[src/rtl/apb_txn_monitor_if.sv]
// ----------------------------------------------------------------------------
// apb_txn_monitor_if
//   APB bus bundle between a master and the RTC slave, with a third,
//   input-only view for passive observers such as apb_txn_monitor.
//
//   sel     : APB select
//   enable  : APB enable (ACCESS phase)
//   write   : direction, 1 = write
//   addr    : 8-bit address
//   wdata   : 32-bit write data
//   ready   : slave ready
//   rdata   : 32-bit read data
//
//   Modports: master (drives request), slave (drives response),
//             mon (observes everything).
// ----------------------------------------------------------------------------
interface apb_txn_monitor_if;
   logic        sel;
   logic        enable;
   logic        write;
   logic [7:0]  addr;
   logic [31:0] wdata;
   logic        ready;
   logic [31:0] rdata;

   modport master (output sel, enable, write, addr, wdata,
                   input  ready, rdata);
   modport slave  (input  sel, enable, write, addr, wdata,
                   output ready, rdata);
   modport mon    (input  sel, enable, write, addr, wdata, ready, rdata);
endinterface

[src/rtl/apb_txn_monitor.sv]
// ----------------------------------------------------------------------------
// apb_txn_monitor
//   Passive APB transaction monitor for the RTC register port. Tracks each
//   transfer through IDLE/SETUP/ACCESS, reports completed transfers with
//   their captured fields and decoded operation, counts completions, and
//   flags protocol violations and wait-state timeouts.
//
//   Parameters:
//     TIMEOUT : ready-low ACCESS cycles at which a transfer is aborted
//     CNT_W   : width of the saturating completed-transfer counter
//
//   Ports:
//     clk          : clock, all state on rising edge
//     reset        : asynchronous active-low reset
//     bus          : APB signals (mon modport, inputs only)
//     current_mode : decoded operation of the last completion, 000 otherwise
//     txn_valid    : one-cycle pulse after a completion
//     txn_addr/txn_write/txn_wdata/txn_rdata : fields of last completion
//     wait_cycles  : ready-low ACCESS cycles of last completion
//     txn_count    : completions since reset, saturating
//     prot_err     : one-cycle pulse on violation or timeout
//     err_code     : cause of last prot_err (01 enable w/o setup,
//                    10 sequence broken, 11 unstable in ACCESS, 00 timeout)
// ----------------------------------------------------------------------------
module apb_txn_monitor #(
   parameter int unsigned TIMEOUT = 16,
   parameter int unsigned CNT_W   = 16
) (
   input  logic             clk,
   input  logic             reset,
   apb_txn_monitor_if.mon   bus,
   output logic [2:0]       current_mode,
   output logic             txn_valid,
   output logic [7:0]       txn_addr,
   output logic             txn_write,
   output logic [31:0]      txn_wdata,
   output logic [31:0]      txn_rdata,
   output logic [7:0]       wait_cycles,
   output logic [CNT_W-1:0] txn_count,
   output logic             prot_err,
   output logic [1:0]       err_code
);

   typedef enum logic [1:0] {
      ST_IDLE   = 2'd0,
      ST_SETUP  = 2'd1,
      ST_ACCESS = 2'd2
   } state_t;

   localparam logic [8:0]       TO_LIM  = 9'(TIMEOUT);
   localparam logic [CNT_W-1:0] CNT_ONE = {{(CNT_W-1){1'b0}}, 1'b1};

   localparam logic [1:0] EC_TIMEOUT  = 2'b00;
   localparam logic [1:0] EC_NO_SETUP = 2'b01;
   localparam logic [1:0] EC_SEQUENCE = 2'b10;
   localparam logic [1:0] EC_UNSTABLE = 2'b11;

   state_t             state_q, state_d;
   logic [7:0]         lat_addr_q, lat_addr_d;
   logic               lat_write_q, lat_write_d;
   logic [31:0]        lat_wdata_q, lat_wdata_d;
   logic [7:0]         wait_q, wait_d;

   logic [2:0]         mode_d;
   logic               valid_d;
   logic [7:0]         taddr_d;
   logic               twrite_d;
   logic [31:0]        twdata_d;
   logic [31:0]        trdata_d;
   logic [7:0]         wcyc_d;
   logic [CNT_W-1:0]   cnt_d;
   logic               perr_d;
   logic [1:0]         ecode_d;

   // ACCESS-phase evaluation shared by SETUP and ACCESS states
   logic               in_access;
   logic [7:0]         eff_cnt;
   logic [8:0]         cnt_inc;
   logic               fields_moved;

   function automatic logic [2:0] decode_mode(input logic wr, input logic [7:0] a);
      logic [2:0] m;
      m = 3'b101;
      if (!wr && a == 8'h00)      m = 3'b001;
      else if (wr && a == 8'h00)  m = 3'b010;
      else if (wr && a == 8'h04)  m = 3'b011;
      else if (wr && a == 8'h08)  m = 3'b100;
      return m;
   endfunction

   always_ff @(posedge clk or negedge reset) begin
      if (!reset) begin
         state_q      <= ST_IDLE;
         lat_addr_q   <= '0;
         lat_write_q  <= 1'b0;
         lat_wdata_q  <= '0;
         wait_q       <= '0;
         current_mode <= '0;
         txn_valid    <= 1'b0;
         txn_addr     <= '0;
         txn_write    <= 1'b0;
         txn_wdata    <= '0;
         txn_rdata    <= '0;
         wait_cycles  <= '0;
         txn_count    <= '0;
         prot_err     <= 1'b0;
         err_code     <= '0;
      end else begin
         state_q      <= state_d;
         lat_addr_q   <= lat_addr_d;
         lat_write_q  <= lat_write_d;
         lat_wdata_q  <= lat_wdata_d;
         wait_q       <= wait_d;
         current_mode <= mode_d;
         txn_valid    <= valid_d;
         txn_addr     <= taddr_d;
         txn_write    <= twrite_d;
         txn_wdata    <= twdata_d;
         txn_rdata    <= trdata_d;
         wait_cycles  <= wcyc_d;
         txn_count    <= cnt_d;
         prot_err     <= perr_d;
         err_code     <= ecode_d;
      end
   end

   // The FSM state names the phase of the previous bus cycle, so the cycle
   // observed while in SETUP is the first ACCESS cycle. It is evaluated with
   // the ACCESS rules and a zero wait count, which lets a zero-wait transfer
   // complete there; SETUP->ACCESS is taken only when that cycle is a wait.
   always_comb begin
      in_access    = (state_q == ST_SETUP) || (state_q == ST_ACCESS);
      eff_cnt      = (state_q == ST_SETUP) ? 8'd0 : wait_q;
      cnt_inc      = {1'b0, eff_cnt} + 9'd1;
      fields_moved = (bus.addr  != lat_addr_q)  ||
                     (bus.write != lat_write_q) ||
                     (bus.wdata != lat_wdata_q);
   end

   always_comb begin
      state_d     = state_q;
      lat_addr_d  = lat_addr_q;
      lat_write_d = lat_write_q;
      lat_wdata_d = lat_wdata_q;
      wait_d      = wait_q;
      mode_d      = 3'b000;
      valid_d     = 1'b0;
      taddr_d     = txn_addr;
      twrite_d    = txn_write;
      twdata_d    = txn_wdata;
      trdata_d    = txn_rdata;
      wcyc_d      = wait_cycles;
      cnt_d       = txn_count;
      perr_d      = 1'b0;
      ecode_d     = err_code;

      if (state_q == ST_IDLE) begin
         if (bus.sel && !bus.enable) begin
            state_d     = ST_SETUP;
            lat_addr_d  = bus.addr;
            lat_write_d = bus.write;
            lat_wdata_d = bus.wdata;
         end else if (bus.sel && bus.enable) begin
            perr_d  = 1'b1;
            ecode_d = EC_NO_SETUP;
         end
      end else if (in_access) begin
         state_d = ST_IDLE;
         if (!bus.sel || !bus.enable) begin
            perr_d  = 1'b1;
            ecode_d = EC_SEQUENCE;
         end else if (bus.ready) begin
            valid_d  = 1'b1;
            mode_d   = decode_mode(lat_write_q, lat_addr_q);
            taddr_d  = lat_addr_q;
            twrite_d = lat_write_q;
            twdata_d = lat_wdata_q;
            trdata_d = bus.rdata;
            wcyc_d   = eff_cnt;
            if (txn_count != '1)
               cnt_d = txn_count + CNT_ONE;
         end else if (fields_moved) begin
            perr_d  = 1'b1;
            ecode_d = EC_UNSTABLE;
         end else if (cnt_inc >= TO_LIM) begin
            perr_d  = 1'b1;
            ecode_d = EC_TIMEOUT;
         end else begin
            state_d = ST_ACCESS;
            wait_d  = cnt_inc[7:0];
         end
      end else begin
         state_d = ST_IDLE;
      end
   end

endmodule
[src/flat_wrapper.sv]
// flat-port wrapper written by rule: the top's interface ports become plain ports
module apb_txn_monitor_flat 
#(
   parameter int unsigned TIMEOUT = 16,
   parameter int unsigned CNT_W   = 16
)
  (clk, reset, current_mode, txn_valid, txn_addr, txn_write, txn_wdata, txn_rdata, wait_cycles, txn_count, prot_err, err_code, bus_sel, bus_enable, bus_write, bus_addr, bus_wdata, bus_ready, bus_rdata);
  apb_txn_monitor_if bus_i ();
  input  logic clk;
  input  logic reset;
  output logic [2:0] current_mode;
  output logic txn_valid;
  output logic [7:0] txn_addr;
  output logic txn_write;
  output logic [31:0] txn_wdata;
  output logic [31:0] txn_rdata;
  output logic [7:0] wait_cycles;
  output logic [CNT_W-1:0] txn_count;
  output logic prot_err;
  output logic [1:0] err_code;
  input wire logic [$bits(bus_i.sel)-1:0] bus_sel;
  input wire logic [$bits(bus_i.enable)-1:0] bus_enable;
  input wire logic [$bits(bus_i.write)-1:0] bus_write;
  input wire logic [$bits(bus_i.addr)-1:0] bus_addr;
  input wire logic [$bits(bus_i.wdata)-1:0] bus_wdata;
  input wire logic [$bits(bus_i.ready)-1:0] bus_ready;
  input wire logic [$bits(bus_i.rdata)-1:0] bus_rdata;
  assign bus_i.sel = bus_sel;
  assign bus_i.enable = bus_enable;
  assign bus_i.write = bus_write;
  assign bus_i.addr = bus_addr;
  assign bus_i.wdata = bus_wdata;
  assign bus_i.ready = bus_ready;
  assign bus_i.rdata = bus_rdata;
  apb_txn_monitor #(.TIMEOUT(TIMEOUT), .CNT_W(CNT_W)) u_core (.clk(clk), .reset(reset), .bus(bus_i), .current_mode(current_mode), .txn_valid(txn_valid), .txn_addr(txn_addr), .txn_write(txn_write), .txn_wdata(txn_wdata), .txn_rdata(txn_rdata), .wait_cycles(wait_cycles), .txn_count(txn_count), .prot_err(prot_err), .err_code(err_code));
endmodule
[config.mk]
export PLATFORM = asap7
export DESIGN_NAME = apb_txn_monitor_flat
export DESIGN_NICKNAME = d
export VERILOG_FILES = /design/src/rtl/apb_txn_monitor_if.sv /design/src/rtl/apb_txn_monitor.sv /design/src/flat_wrapper.sv
export SDC_FILE = /design/constraint.sdc
export NUM_CORES = 1
export LEC_CHECK = 0
export ABC_AREA = 1
export ABC_CLOCK_PERIOD_IN_PS = 380
export BUFFER_PORTS_ARGS = -buffer_cell BUFx3_ASAP7_75t_R
export CAP_MARGIN = 20
export CORE_ASPECT_RATIO = 1.75
export CORE_UTILIZATION = 55
export CORNER = TC
export CTS_BUF_LIST = BUFx2_ASAP7_75t_R BUFx4_ASAP7_75t_R BUFx8_ASAP7_75t_R
export CTS_CLUSTER_DIAMETER = 40
export DETAILED_ROUTE_END_ITERATION = 8
export PLACE_DENSITY = 0.84
export SLEW_MARGIN = 20
export SYNTH_ARGS = -nofsm -noshare
export SYNTH_HDL_FRONTEND = slang
export SYNTH_SLANG_ARGS = --single-unit
[constraint.sdc]
# times in ps, capacitances in fF
create_clock -name clk -period 380 [get_ports clk]
set_clock_uncertainty 20 [all_clocks]
set_input_delay 38 -clock clk [delete_from_list [all_inputs] [get_ports clk]]
set_output_delay 38 -clock clk [all_outputs]
set_load 0.5 [all_outputs]
[asap7_excerpts/config.mk]
# Some lines of asap7/config.mk
# The design's config.mk overrides what is set with ?=.
export DONT_USE_CELLS          = *x1p*_ASAP7* *xp*_ASAP7*
export DONT_USE_CELLS          += SDF* ICG*
export IO_PLACER_H             ?= M4
export IO_PLACER_V             ?= M5
export PLACE_DENSITY ?= 0.60
export MIN_ROUTING_LAYER       ?= M2
export MIN_CLK_ROUTING_LAYER   ?= M4
export MAX_ROUTING_LAYER       ?= M7
[asap7_excerpts/tech.lef]
# Some lines of asap7/lef/asap7_tech_1x_201209.lef
LAYER M1
  TYPE ROUTING ;
  DIRECTION VERTICAL ;
  PITCH 0.036 ;
  WIDTH 0.018 ;
END M1
LAYER M2
  TYPE ROUTING ;
  DIRECTION HORIZONTAL ;
  WIDTH 0.018 ;
  PITCH 0.045 0.036 ;
END M2
LAYER M3
  TYPE ROUTING ;
  DIRECTION VERTICAL ;
  PITCH 0.036 ;
  WIDTH 0.018 ;
END M3
LAYER M4
  TYPE ROUTING ;
  DIRECTION HORIZONTAL ;
  PITCH 0.048 ;
  WIDTH 0.024 ;
END M4
LAYER M5
  TYPE ROUTING ;
  DIRECTION VERTICAL ;
  PITCH 0.048 ;
  WIDTH 0.024 ;
END M5
LAYER M6
  TYPE ROUTING ;
  DIRECTION HORIZONTAL ;
  PITCH 0.064 ;
  WIDTH 0.032 ;
END M6
LAYER M7
  TYPE ROUTING ;
  DIRECTION VERTICAL ;
  PITCH 0.064 ;
  WIDTH 0.032 ;
  TYPE ROUTING ;
  DIRECTION VERTICAL ;
END M7
# Some lines of asap7/lef/asap7sc7p5t_28_R_1x_220121a.lef
SITE asap7sc7p5t
  CLASS CORE ;
  SIZE 0.054 BY 0.270 ;
END asap7sc7p5t
[asap7_excerpts/setRC.tcl]
# Some lines of asap7/setRC.tcl
# Resistance in kohm and capacitance in fF, per um of wire. Final timing uses extracted values instead.
set_layer_rc -layer M2 -resistance 4.62311E-02 -capacitance 1.84542E-01
set_layer_rc -layer M3 -resistance 3.63251E-02 -capacitance 1.53955E-01
set_layer_rc -layer M4 -resistance 2.03083E-02 -capacitance 1.89434E-01
set_layer_rc -layer M5 -resistance 1.93005E-02 -capacitance 1.71593E-01
set_layer_rc -layer M6 -resistance 1.18619E-02 -capacitance 1.76146E-01
set_layer_rc -layer M7 -resistance 1.25311E-02 -capacitance 1.47030E-01
set_wire_rc -signal -resistance 3.23151E-02 -capacitance 1.73323E-01
set_wire_rc -clock -resistance 5.13971E-02 -capacitance 1.44549E-01
[asap7_excerpts/cells.lib]
/* Parts of the Liberty data used for synthesis and timing (excerpt, values as in the source).
   Cells: for some kinds of gate, the type with the most instances after synthesis of run 1. Some
   cells of the worst setup path after synthesis of run 1 are included. Some of that path's arcs
   have their delay table, with only the index points near the path's slews and loads. The other
   tables are samples, cut to their first index points. Units and nominal conditions, the same in
   each file, are given once. Other cells, attributes and tables are omitted. */
/* asap7/lib/NLDM/asap7sc7p5t_AO_RVT_TT_nldm_211120.lib.gz */
library (asap7sc7p5t_AO_RVT_TT_nldm_211120) {
  delay_model : table_lookup;
  capacitive_load_unit (1,ff);
  leakage_power_unit : "1pW";
  time_unit : "1ps";
  voltage_unit : "1V";
  nom_temperature : 25;
  nom_voltage : 0.7;
  operating_conditions (PVT_0P7V_25C) {
    process : 1;
    temperature : 25;
    voltage : 0.7;
  }
  cell (AO21x1_ASAP7_75t_R) {
    area : 0.08748;
    leakage_power () {
      value : 121.333;
    }
    pin (Y) {
      direction : output;
      function : "(A1 * A2) + (B)";
    }
    pin (A1) {
      direction : input;
      capacitance : 0.556025;
    }
    pin (A2) {
      direction : input;
      capacitance : 0.57002;
    }
    pin (B) {
      direction : input;
      capacitance : 0.570737;
    }
  }
}
/* asap7/lib/NLDM/asap7sc7p5t_INVBUF_RVT_TT_nldm_220122.lib.gz */
library (asap7sc7p5t_INVBUF_RVT_TT_nldm_211120) {
  lu_table_template (delay_template_7x7_x1) {
    variable_1 : input_net_transition;
    variable_2 : total_output_net_capacitance;
  }
  cell (BUFx6f_ASAP7_75t_R) {
    area : 0.1458;
    pin (Y) {
      direction : output;
      function : "A";
      timing () {
        related_pin : "A";
        timing_sense : positive_unate;
        timing_type : combinational;
        cell_fall (delay_template_7x7_x1) {
          index_1 ("20, 40");
          index_2 ("5.76, 11.52");
          values ( \
            "23.4789, 27.2467", \
            "29.6023, 33.501" \
          );
        }
      }
    }
    pin (A) {
      direction : input;
      capacitance : 1.20287;
    }
  }
  cell (INVx1_ASAP7_75t_R) {
    area : 0.04374;
    leakage_power () {
      value : 51.1588;
    }
    pin (Y) {
      direction : output;
      function : "!A";
    }
    pin (A) {
      direction : input;
      capacitance : 0.619928;
    }
  }
}
/* asap7/lib/NLDM/asap7sc7p5t_OA_RVT_TT_nldm_211120.lib.gz */
library (asap7sc7p5t_OA_RVT_TT_nldm_211120) {
  lu_table_template (delay_template_7x7_x1) {
    variable_1 : input_net_transition;
    variable_2 : total_output_net_capacitance;
  }
  cell (OAI21x1_ASAP7_75t_R) {
    area : 0.11664;
    pin (Y) {
      direction : output;
      function : "(!A1 * !A2) + (!B)";
      timing () {
        related_pin : "A2";
        timing_sense : negative_unate;
        timing_type : combinational;
        cell_fall (delay_template_7x7_x1) {
          index_1 ("20, 40, 80");
          index_2 ("0.72, 1.44, 2.88");
          values ( \
            "11.1191, 13.4981, 17.8524", \
            "14.0621, 16.9359, 21.9755", \
            "17.9028, 21.7487, 28.0838" \
          );
        }
      }
    }
    pin (A1) {
      direction : input;
      capacitance : 1.1124;
    }
    pin (A2) {
      direction : input;
      capacitance : 0.952497;
    }
    pin (B) {
      direction : input;
      capacitance : 1.25069;
    }
  }
}
/* asap7/lib/NLDM/asap7sc7p5t_SEQ_RVT_TT_nldm_220123.lib */
library (asap7sc7p5t_SEQ_RVT_TT_nldm_220123) {
  lu_table_template (delay_template_7x7) {
    variable_1 : input_net_transition;
    variable_2 : total_output_net_capacitance;
  }
  power_lut_template (passive_power_template_7x1) {
    variable_1 : input_transition_time;
  }
  cell (DFFASRHQNx1_ASAP7_75t_R) {
    area : 0.37908;
    leakage_power () {
      value : 288.555;
    }
    pin (QN) {
      direction : output;
      function : "IQN";
      timing () {
        related_pin : "CLK";
        timing_sense : non_unate;
        timing_type : rising_edge;
        cell_fall (delay_template_7x7) {
          index_1 ("5, 10");
          index_2 ("0.72, 1.44, 2.88");
          values ( \
            "52.3163, 58.133, 67.2161", \
            "54.0278, 59.8579, 68.9454" \
          );
        }
      }
    }
    pin (CLK) {
      direction : input;
      capacitance : 0.462899;
      internal_power () {
        when : "(!D * !RESETN * !SETN * !QN)";
        rise_power (passive_power_template_7x1) {
          index_1 ("5, 10");
          values ( \
            "0.267014, 0.264108" \
          );
        }
      }
    }
    pin (D) {
      direction : input;
      capacitance : 0.561679;
    }
    pin (RESETN) {
      direction : input;
      capacitance : 0.73979;
    }
    pin (SETN) {
      direction : input;
      capacitance : 1.07945;
    }
    ff (IQN,IQNN) {
      clear : "!SETN";
      clocked_on : "CLK";
      next_state : "!D";
      preset : "!RESETN";
    }
  }
}
/* asap7/lib/NLDM/asap7sc7p5t_SIMPLE_RVT_TT_nldm_211120.lib.gz */
library (asap7sc7p5t_SIMPLE_RVT_TT_nldm_211120) {
  lu_table_template (delay_template_7x7_x1) {
    variable_1 : input_net_transition;
    variable_2 : total_output_net_capacitance;
  }
  cell (NAND2x1_ASAP7_75t_R) {
    area : 0.08748;
    leakage_power () {
      value : 91.2355;
    }
    pin (Y) {
      direction : output;
      function : "(!A) + (!B)";
    }
    pin (A) {
      direction : input;
      capacitance : 0.990183;
    }
    pin (B) {
      direction : input;
      capacitance : 0.990331;
    }
  }
  cell (NOR2x1_ASAP7_75t_R) {
    area : 0.08748;
    leakage_power () {
      value : 82.0628;
    }
    pin (Y) {
      direction : output;
      function : "(!A * !B)";
      timing () {
        related_pin : "A";
        timing_sense : negative_unate;
        timing_type : combinational;
        cell_fall (delay_template_7x7_x1) {
          index_1 ("5, 10, 20, 40");
          index_2 ("0.72, 1.44");
          values ( \
            "8.83461, 11.2902", \
            "10.4794, 12.9493", \
            "13.661, 16.4268", \
            "18.1092, 21.9899" \
          );
        }
      }
    }
    pin (A) {
      direction : input;
      capacitance : 1.00136;
    }
    pin (B) {
      direction : input;
      capacitance : 1.01718;
    }
  }
}
Use of the excerpt's cells after synthesis of run 1
{"cell": "DFFASRHQNx1", "count": 155, "total_area_um2": 58.757}
{"cell": "INVx1", "count": 139, "total_area_um2": 6.080}
{"cell": "NOR2x1", "count": 103, "total_area_um2": 9.010}
{"cell": "NAND2x1", "count": 100, "total_area_um2": 8.748}
{"cell": "AO21x1", "count": 99, "total_area_um2": 8.661}
{"cell": "OAI21x1", "count": 15, "total_area_um2": 1.750}
{"cell": "BUFx6f", "count": 2, "total_area_um2": 0.292}
{"cell": "types not in the excerpt (29)", "count": 297, "total_area_um2": 34.263}
{"cell": "all cells", "count": 910, "total_area_um2": 127.560}

Slew, load and delay along the worst setup path after synthesis of run 1
Ideal clock, no wire load.
{"block": "synth_launch", "path_type": "reg-to-reg", "launch_clock_arrival_ps": 0.0}
{"cell": "DFFASRHQNx1", "pins": "CLK -> QN", "edges": "rise -> fall", "input_slew_ps": 0.0, "load_fF": 1.20, "arc_delay_ps": 54.5, "out_arrival_ps": 54.5}
{"cell": "BUFx6f", "pins": "A -> Y", "edges": "fall -> fall", "input_slew_ps": 25.6, "load_fF": 7.55, "arc_delay_ps": 26.4, "out_arrival_ps": 80.9}
{"cell": "INVx5", "pins": "A -> Y", "edges": "fall -> rise", "input_slew_ps": 13.6, "load_fF": 3.59, "arc_delay_ps": 9.5, "out_arrival_ps": 90.3}
{"cell": "AOI21x1", "pins": "A2 -> Y", "edges": "rise -> fall", "input_slew_ps": 10.4, "load_fF": 4.64, "arc_delay_ps": 20.4, "out_arrival_ps": 110.7}
{"cell": "NAND2x2", "pins": "B -> Y", "edges": "fall -> rise", "input_slew_ps": 34.3, "load_fF": 4.85, "arc_delay_ps": 25.8, "out_arrival_ps": 136.5}
{"cell": "NOR2x2", "pins": "B -> Y", "edges": "rise -> fall", "input_slew_ps": 31.1, "load_fF": 3.33, "arc_delay_ps": 18.5, "out_arrival_ps": 155.1}
{"cell": "NAND2x2", "pins": "B -> Y", "edges": "fall -> rise", "input_slew_ps": 23.7, "load_fF": 2.15, "arc_delay_ps": 16.1, "out_arrival_ps": 171.2}
{"cell": "INVx2", "pins": "A -> Y", "edges": "rise -> fall", "input_slew_ps": 20.3, "load_fF": 1.93, "arc_delay_ps": 10.8, "out_arrival_ps": 182.0}
{"cell": "NOR2x2", "pins": "A -> Y", "edges": "fall -> rise", "input_slew_ps": 11.3, "load_fF": 2.40, "arc_delay_ps": 13.2, "out_arrival_ps": 195.2}
{"cell": "NOR2x2", "pins": "A -> Y", "edges": "rise -> fall", "input_slew_ps": 18.6, "load_fF": 3.85, "arc_delay_ps": 17.6, "out_arrival_ps": 212.8}
{"cell": "INVx4", "pins": "A -> Y", "edges": "fall -> rise", "input_slew_ps": 20.1, "load_fF": 3.25, "arc_delay_ps": 11.7, "out_arrival_ps": 224.4}
{"cell": "NOR2x1", "pins": "A -> Y", "edges": "rise -> fall", "input_slew_ps": 12.8, "load_fF": 0.99, "arc_delay_ps": 12.3, "out_arrival_ps": 236.8}
{"cell": "NAND2x1", "pins": "B -> Y", "edges": "fall -> rise", "input_slew_ps": 18.6, "load_fF": 3.81, "arc_delay_ps": 25.8, "out_arrival_ps": 262.6}
{"cell": "OAI21x1", "pins": "A2 -> Y", "edges": "rise -> fall", "input_slew_ps": 40.4, "load_fF": 1.25, "arc_delay_ps": 16.2, "out_arrival_ps": 278.8}
{"cell": "OAI21x1", "pins": "B -> Y", "edges": "fall -> rise", "input_slew_ps": 19.1, "load_fF": 0.56, "arc_delay_ps": 9.4, "out_arrival_ps": 288.2}
{"block": "synth_capture", "arrival_time_ps": 288.2, "t_required_ps": 331.9, "setup_slack_ps": 43.7}

==> flow_summary.json, run 1 <==
{
  "fin_ws_ps": -9.795,
  "comb_power_share_pct": 36.3,
  "min-delay-path-class": "in2reg",
  "synth.area.top_cells": "DFFASRHQNx1, NOR2x1, NAND2x1",
  "p_per_area_mw_per_mm2": 8408,
  "nFillCells": 961,
  "drt-initial-drc-count": 201,
  "async_reset_ff_share_pct": 100.0,
  "vias_per_cell": 6.200,
  "clk_path_buf_depth": 2,
  "clock_sinks": 155,
  "syn_inst": 910,
  "final_max_slew_viol_count": 0,
  "worstSetupStartpointType": "flip-flop",
  "clk_latency_ps": 82,
  "yosys_warnings": 1,
  "crit_type": "reg2reg",
  "status": "complete, but fails checks",
  "finalSetupViolCount": 12,
  "p_seq_share_pct": 38.2,
  "internal-power_mw": 0.9968,
  "synth_top_area_share_pct": 46.06,
  "grt_pass1_wl_um": 4611,
  "drv_cap": 0,
  "antennaDiodeCount": 0,
  "grt_start_max_net_pins": 84,
  "numCtsBuffers": 17,
  "power_switching_mw": 0.4737,
  "vias": 10070,
  "wl_m4_um": 338,
  "failed_checks": "setup timing",
  "dp_cells": 1375,
  "first_pass_iters": 4,
  "finalHoldViolations": 0,
  "port_buffers": 181,
  "synth-seq-area-share_pct": 46.06,
  "wire_per_inst_um": 1.889,
  "syn_area_um2": 127.6,
  "place_ws_ps": 7.014,
  "grt_pass1_vias": 9363,
  "slew_headroom_pct": 22.34,
  "row_count": 74,
  "areaGrowthSynthToFinish_pct": 37.12,
  "arrival_ps": 445,
  "fp.dieW_um": 13.51,
  "start_util_pct": 55.77,
  "ir_drop_mv": 2.886,
  "crit_family": "simple AND/OR/NAND/NOR gates",
  "drc": 0,
  "min_period_over_period_pct": 102.6,
  "p_leak_nw": 128.9,
  "yosysUniqueCellTypes": 36,
  "cts_tree": "done",
  "cts_resized": 0,
  "cp_data_required_time_ps": 435,
  "m3_length_um": 1743,
  "ios": 182,
  "rsz0062_at_grt": "false",
  "ant_nets": 0,
  "ys.flop_type": "DFFASRHQNx1",
  "synth_top_area_cell": "DFFASRHQNx1",
  "end_kind": "flip-flop",
  "routabilityCongestion": 0.5931,
  "nNetsFinal": 1542,
  "die_h_um": 22.15,
  "clkPwrFrac_pct": 25.5,
  "swShare_pct": 32.21,
  "avgSynthCellArea_um2": 0.1402,
  "dp_hpwl_um": 2096,
  "drive_gt1_share_pct": 40.58,
  "ys_seq_elements": 155,
  "cp_cell_sequence": "BUFx3, AND2x2, AND3x1, BUFx10, NOR2x1, AO21x1, BUFx2",
  "fin_tns_setup_ps": -55.62,
  "max_slew.worst_pin.slew_ps": 248.5,
  "critPathSlowestCell": "DFFASRHQNx1",
  "root_buffer": "BUFx4",
  "grt_util_all_layers_pct": 12.25,
  "finalWirelength_um": 3067,
  "clock.fmax_mhz": 2565,
  "post-route-min-period_ps": 389.8,
  "holdWs_ps": 3.957,
  "overflow": 0,
  "dieArea_um2": 299.2,
  "drt-m2-wl_um": 892,
  "cts.clk_slew.worst_paths_ps": 17,
  "coreArea_um2": 228.7,
  "fin_cells": 1624,
  "crit_buf_inv": 3,
  "cp_max_fo": 83,
  "slowest_delay_ps": 84,
  "h-tree-depth": 4
}
-- cell type report --
cell class / instances / area, um^2 / share of cell area [%]
clock buffers: 22 / 3.674 / 2.101
clock inverters: 9 / 0.7727 / 0.4418
inverters: 145 / 6.546 / 3.743
multi-input cells: 569 / 59.17 / 33.83
flip-flops and latches: 155 / 58.76 / 33.59
well taps: 148 / 4.316 / 2.467
tie cells: 155 / 6.780 / 3.876
repair buffers: 421 / 34.90 / 19.96
-- synthesized netlist by cell type (2+ instances only) --
library cell and number:
NAND2x2 5, XNOR2x2 20, OR3x1 2, AO21x1 99, INVx4 2, AND2x2 17
NOR3x1 4, OAI21x1 15, AOI21x1 12, XOR2x2 49, OA21x2 37, NAND3x1 8
NOR2x2 4, OR4x1 4, INVx1 139, OR2x2 3, NAND2x1 100, AOI22x1 2
NOR2x1 103, BUFx6f 2, NOR3x2 2, BUFx2 38, INVx2 3, OAI22x1 2
AND3x1 61, AND4x1 10, DFFASRHQNx1 155, AO22x1 4
-- metrics by stage --
step | area (um^2) | util (%) | power (mW)
3_5_place_dp | 154.1 | 67.37 | 1.041
5_1_grt | 174.9 | 76.47 | 1.514
2_1_floorplan | 134.3 | - | 0.8611
3_3_place_gp | 154.1 | 67.37 | 1.035
6_report | 174.9 | 76.47 | 1.471
4_1_cts | 172.7 | 75.50 | 1.459
-- routing by layer --
layer  share of wire [%]  GRT usage, %
M2                    29         23.37
M4                    11         3.523
M5                   3.0         3.218
M7                     0             0
M6                     0             0
M3                    57         29.05
-- power by group through the flow --
stage	combinational, mW	sequential, mW	clock, mW
after global routing	0.555	0.566	0.392
after CTS	0.521	0.561	0.377
after detailed placement	0.471	0.570	0
after floorplan	0.299	0.562	0
after global placement	0.467	0.568	0
final	0.533	0.562	0.375
-- state kept, by name, summed over array words and instances (netlist names) --
register             flops
u_core.lat_wdata_q      32
u_core.txn_rdata        32
u_core.txn_wdata        32
u_core.txn_count        16
u_core.lat_addr_q        8
u_core.txn_addr          8
u_core.wait_cycles       8
u_core.wait_q            8
u_core.current_mode      3
u_core.err_code          2
u_core.state_q           2
u_core.lat_write_q       1
u_core.prot_err          1
u_core.txn_valid         1
u_core.txn_write         1
-- worst paths after layout --
path / from / to / slack, ps / depth (start not counted)
min in group asynchronous: reset / u_core.txn_rdata[28]$_DFFE_PN0P_ / 14 / 5
setup reg to reg: u_core.state_q[0]$_DFFE_PN0P_ / u_core.lat_wdata_q[2]$_DFFE_PN0P_ / -10 / 7
max in group asynchronous: reset / u_core.txn_addr[0]$_DFFE_PN0P_ / 229 / 6
setup / recovery: u_core.state_q[0]$_DFFE_PN0P_ / u_core.lat_wdata_q[2]$_DFFE_PN0P_ / -10 / 7
hold / removal: bus_enable / u_core.err_code[0]$_DFFE_PN0P_ / 4 / 5
hold reg to reg: u_core.err_code[1]$_DFFE_PN0P_ / u_core.err_code[1]$_DFFE_PN0P_ / 38 / 1
-- cells by family after synthesis --
| logic type | share of synthesized area (%) |
|---|---|
| xor+xnor | 8.812 |
| simple gates | 24.07 |
| compound gates | 13.50 |
| other cells | 0.03429 |
| buf+inv | 7.521 |
| flops | 46.06 |
-- repair_timing --
item	in CTS	in global routing
hold endpoints to repair	133	22
hold buffers	194	21
setup buffers	0	1
setup endpoints to repair	0	5
-- worst register-to-register path, stage delays in order (launching register included) --
cell         delay (ps)
DFFASRHQNx1          84
BUFx3                34
AND2x2               24
AND3x1               29
BUFx10               31
NOR2x1              114
AO21x1               29
BUFx2                20
-- cell usage in the layout, fill, tap and decap left out, types with 5 or more instances in the layout --
| cell type | count |
|---|---|
| TIEHIx1 | 155 |
| AND4x1 | 10 |
| AO21x1 | 99 |
| OAI21x1 | 15 |
| NAND2x1 | 100 |
| INVx4 | 7 |
| NAND3x1 | 8 |
| BUFx3 | 196 |
| XNOR2x2 | 20 |
| OA21x2 | 37 |
| XOR2x2 | 49 |
| INVx1 | 138 |
| NAND2x2 | 5 |
| AND2x2 | 17 |
| BUFx2 | 216 |
| BUFx8 | 20 |
| DFFASRHQNx1 | 155 |
| AOI21x1 | 12 |
| NOR2x1 | 103 |
| AND3x1 | 61 |
Power figures use the tool's default switching activity.
==> inputs of run 2 (changes only) <==
--- a/config.mk
+++ b/config.mk
@@ -10,13 +10,13 @@
 export BUFFER_PORTS_ARGS = -buffer_cell BUFx3_ASAP7_75t_R
 export CAP_MARGIN = 20
 export CORE_ASPECT_RATIO = 1.75
-export CORE_UTILIZATION = 55
+export CORE_UTILIZATION = 45
 export CORNER = TC
 export CTS_BUF_LIST = BUFx2_ASAP7_75t_R BUFx4_ASAP7_75t_R BUFx8_ASAP7_75t_R
 export CTS_CLUSTER_DIAMETER = 40
 export DETAILED_ROUTE_END_ITERATION = 8
-export PLACE_DENSITY = 0.84
-export SLEW_MARGIN = 20
+export PLACE_DENSITY = 0.72
+export SLEW_MARGIN = 30
 export SYNTH_ARGS = -nofsm -noshare
 export SYNTH_HDL_FRONTEND = slang
 export SYNTH_SLANG_ARGS = --single-unit
==> flow_summary.json, run 2 (same netlist as run 1, synthesis figures left out) <==
{
  "drive_gt1_share_pct": 38.02,
  "finalSetupViolCount": 0,
  "power_switching_mw": 0.4591,
  "worstSetupStartpointType": "flip-flop",
  "r2r-end": "u_core.txn_addr[1]$_DFFE_PN0P_",
  "slew_headroom_pct": 48.98,
  "end_kind": "flip-flop",
  "p_seq_share_pct": 39.2,
  "layout_common_cells": "BUFx3, DFFASRHQNx1, TIEHIx1",
  "nFillCells": 1469,
  "slowest_delay_ps": 83,
  "fin_util_pct": 60.56,
  "wire_per_inst_um": 1.824,
  "min_period_over_period_pct": 98.39,
  "routabilityCongestion": 0.5760,
  "reg2reg_slack_ps": 6,
  "final_cell_area_um2": 170.1,
  "drv_cap": 0,
  "ir_drop_mv": 3.220,
  "dp_cells": 1395,
  "ant_nets": 0,
  "multi_input_area_um2": 59.17,
  "post-route-min-period_ps": 373.9,
  "nNetsFinal": 1480,
  "crit_buf_inv": 2,
  "regArea_um2": 58.76,
  "fin_tns_setup_ps": 0,
  "fp.dieW_um": 14.73,
  "coreArea_um2": 281.0,
  "vias": 9380,
  "h-tree-depth": 4,
  "row_count": 82,
  "clock_sinks": 155,
  "arrival_ps": 401,
  "clk_path_buf_depth": 2,
  "final_max_slew_viol_count": 0,
  "areaGrowthSynthToFinish_pct": 33.39,
  "reg2reg_from": "u_core.state_q[0]$_DFFE_PN0P_",
  "first_pass_iters": 4,
  "layout_commonest_cell": "BUFx3",
  "clock.fmax_mhz": 2675,
  "cp_max_fo": 49,
  "grt_util_all_layers_pct": 10.09,
  "numCtsBuffers": 17,
  "max_slew.worst_pin.slew_ps": 163.3,
  "finalHoldViolations": 0,
  "internal-power_mw": 0.9668,
  "dieArea_um2": 357.5,
  "fin_cells": 1579,
  "cp_data_required_time_ps": 407,
  "r2r_cells": 6,
  "placed_area_um2": 154.7,
  "antennaDiodeCount": 0,
  "status": "finished, final reports clean",
  "hold_depth": 4,
  "grt_pass1_vias": 8976,
  "rsz0062_at_grt": "false",
  "worstHoldStart": "bus_wdata[1]",
  "swShare_pct": 32.20,
  "cts_tree": "done",
  "clkPwrFrac_pct": 25.7,
  "cp_cell_sequence": "BUFx3, XNOR2x2, NOR2x1, BUFx6f, NAND2x1, OA21x2",
  "critPathSlowestCell": "DFFASRHQNx1",
  "grt_pass1_wl_um": 4540,
  "cts.clk_slew.worst_paths_ps": 17,
  "dp_hpwl_um": 2173,
  "min-delay-path-class": "in2reg",
  "comb_power_share_pct": 35.1,
  "drc": 0,
  "finalWirelength_um": 2880,
  "vias_per_cell": 5.940,
  "clk_latency_ps": 67,
  "ios": 182,
  "p_per_area_mw_per_mm2": 8381,
  "port_buffers": 181,
  "top_regs": "u_core.lat_wdata_q (32), u_core.txn_rdata (32), u_core.txn_wdata (32)",
  "grt_start_max_net_pins": 50,
  "root_buffer": "BUFx8",
  "die_h_um": 24.27,
  "start_util_pct": 45.40,
  "min_to": "u_core.lat_wdata_q[1]$_DFFE_PN0P_",
  "holdWs_ps": 6.799,
  "overflow": 0,
  "crit_type": "reg2reg",
  "p_leak_nw": 123.3,
  "drt-initial-drc-count": 229,
  "crit_family": "flip-flops"
}
-- run 2: cell types whose count changed in the layout (fill, tap and decap cells not counted), sizes merged --
cell,delta
BUF,-63
INV,+2
-- run 2: layout make-up --
type,instances,area share [%]
Tie cell,155,3.985
Clock inverter,11,0.4970
Clock buffer,21,2.039
Tap cell,164,2.811
Multi-Input combinational cell,569,34.77
Sequential cell,155,34.53
Timing Repair Buffer,359,17.51
Inverter,145,3.847
-- run 2: per-layer routing --
| metal | GRT usage, % | wire (um) | up-vias |
|---|---|---|---|
| M4 | 2.990 | 246 | 69 |
| M5 | 2.569 | 69 | 0 |
| M2 | 20.10 | 968 | 5146 |
| M3 | 23.14 | 1595 | 493 |
| M6 | 0 | 0 | 0 |
| M7 | 0 | 0 | - |
| M1 | - | - | 3672 |
-- run 2: worst max path at each step --
| stage | start | endpoint | slack (ps) | depth (start not counted) |
|---|---|---|---|---|
| 2_1_floorplan | u_core.state_q[0]$_DFFE_PN0P_ | u_core.wait_q[0]$_DFFE_PN0P_ | 44 | 14 |
| 3_3_place_gp | u_core.state_q[1]$_DFFE_PN0P_ | u_core.wait_q[2]$_DFFE_PN0P_ | 19 | 12 |
| 3_5_place_dp | u_core.state_q[1]$_DFFE_PN0P_ | u_core.wait_q[1]$_DFFE_PN0P_ | 13 | 12 |
| 4_1_cts | u_core.state_q[1]$_DFFE_PN0P_ | u_core.wait_q[5]$_DFFE_PN0P_ | 10 | 11 |
| 5_1_grt | u_core.state_q[1]$_DFFE_PN0P_ | u_core.wait_q[5]$_DFFE_PN0P_ | 7 | 11 |
| 6_report | u_core.state_q[0]$_DFFE_PN0P_ | u_core.txn_addr[1]$_DFFE_PN0P_ | 6 | 6 |
-- run 2: what timing repair did --
| item | CTS | global route |
|---|---|---|
| resized for setup | 0 | 0 |
| hold buffers | 144 | 7 |
| endpoints found under the setup margin | 0 | 1 |
| hold endpoints to repair | 128 | 13 |
| setup buffers | 0 | 1 |
-- run 2: per-stage QoR --
| stage | power (mW) | worst slack [ps] |
|---|---|---|
| global placement | 1.039 | 18.62 |
| detailed placement | 1.043 | 13.16 |
| global route | 1.478 | 6.642 |
| finish | 1.426 | 6.136 |
| floorplan | 0.8611 | 43.74 |
| CTS | 1.435 | 10.27 |
-- run 2: power by group through the flow --
stage	logic, mW	clock network [mW]	registers (mW)
2_1_floorplan	0.299	0	0.562
3_3_place_gp	0.472	0	0.567
3_5_place_dp	0.475	0	0.568
4_1_cts	0.502	0.373	0.559
5_1_grt	0.527	0.388	0.564
6_report	0.501	0.367	0.559
-- run 2: worst min-delay path, cell delays in order --
cell and delay, ps:
BUFx2 15, BUFx3 17, BUFx2 17, AO21x1 20
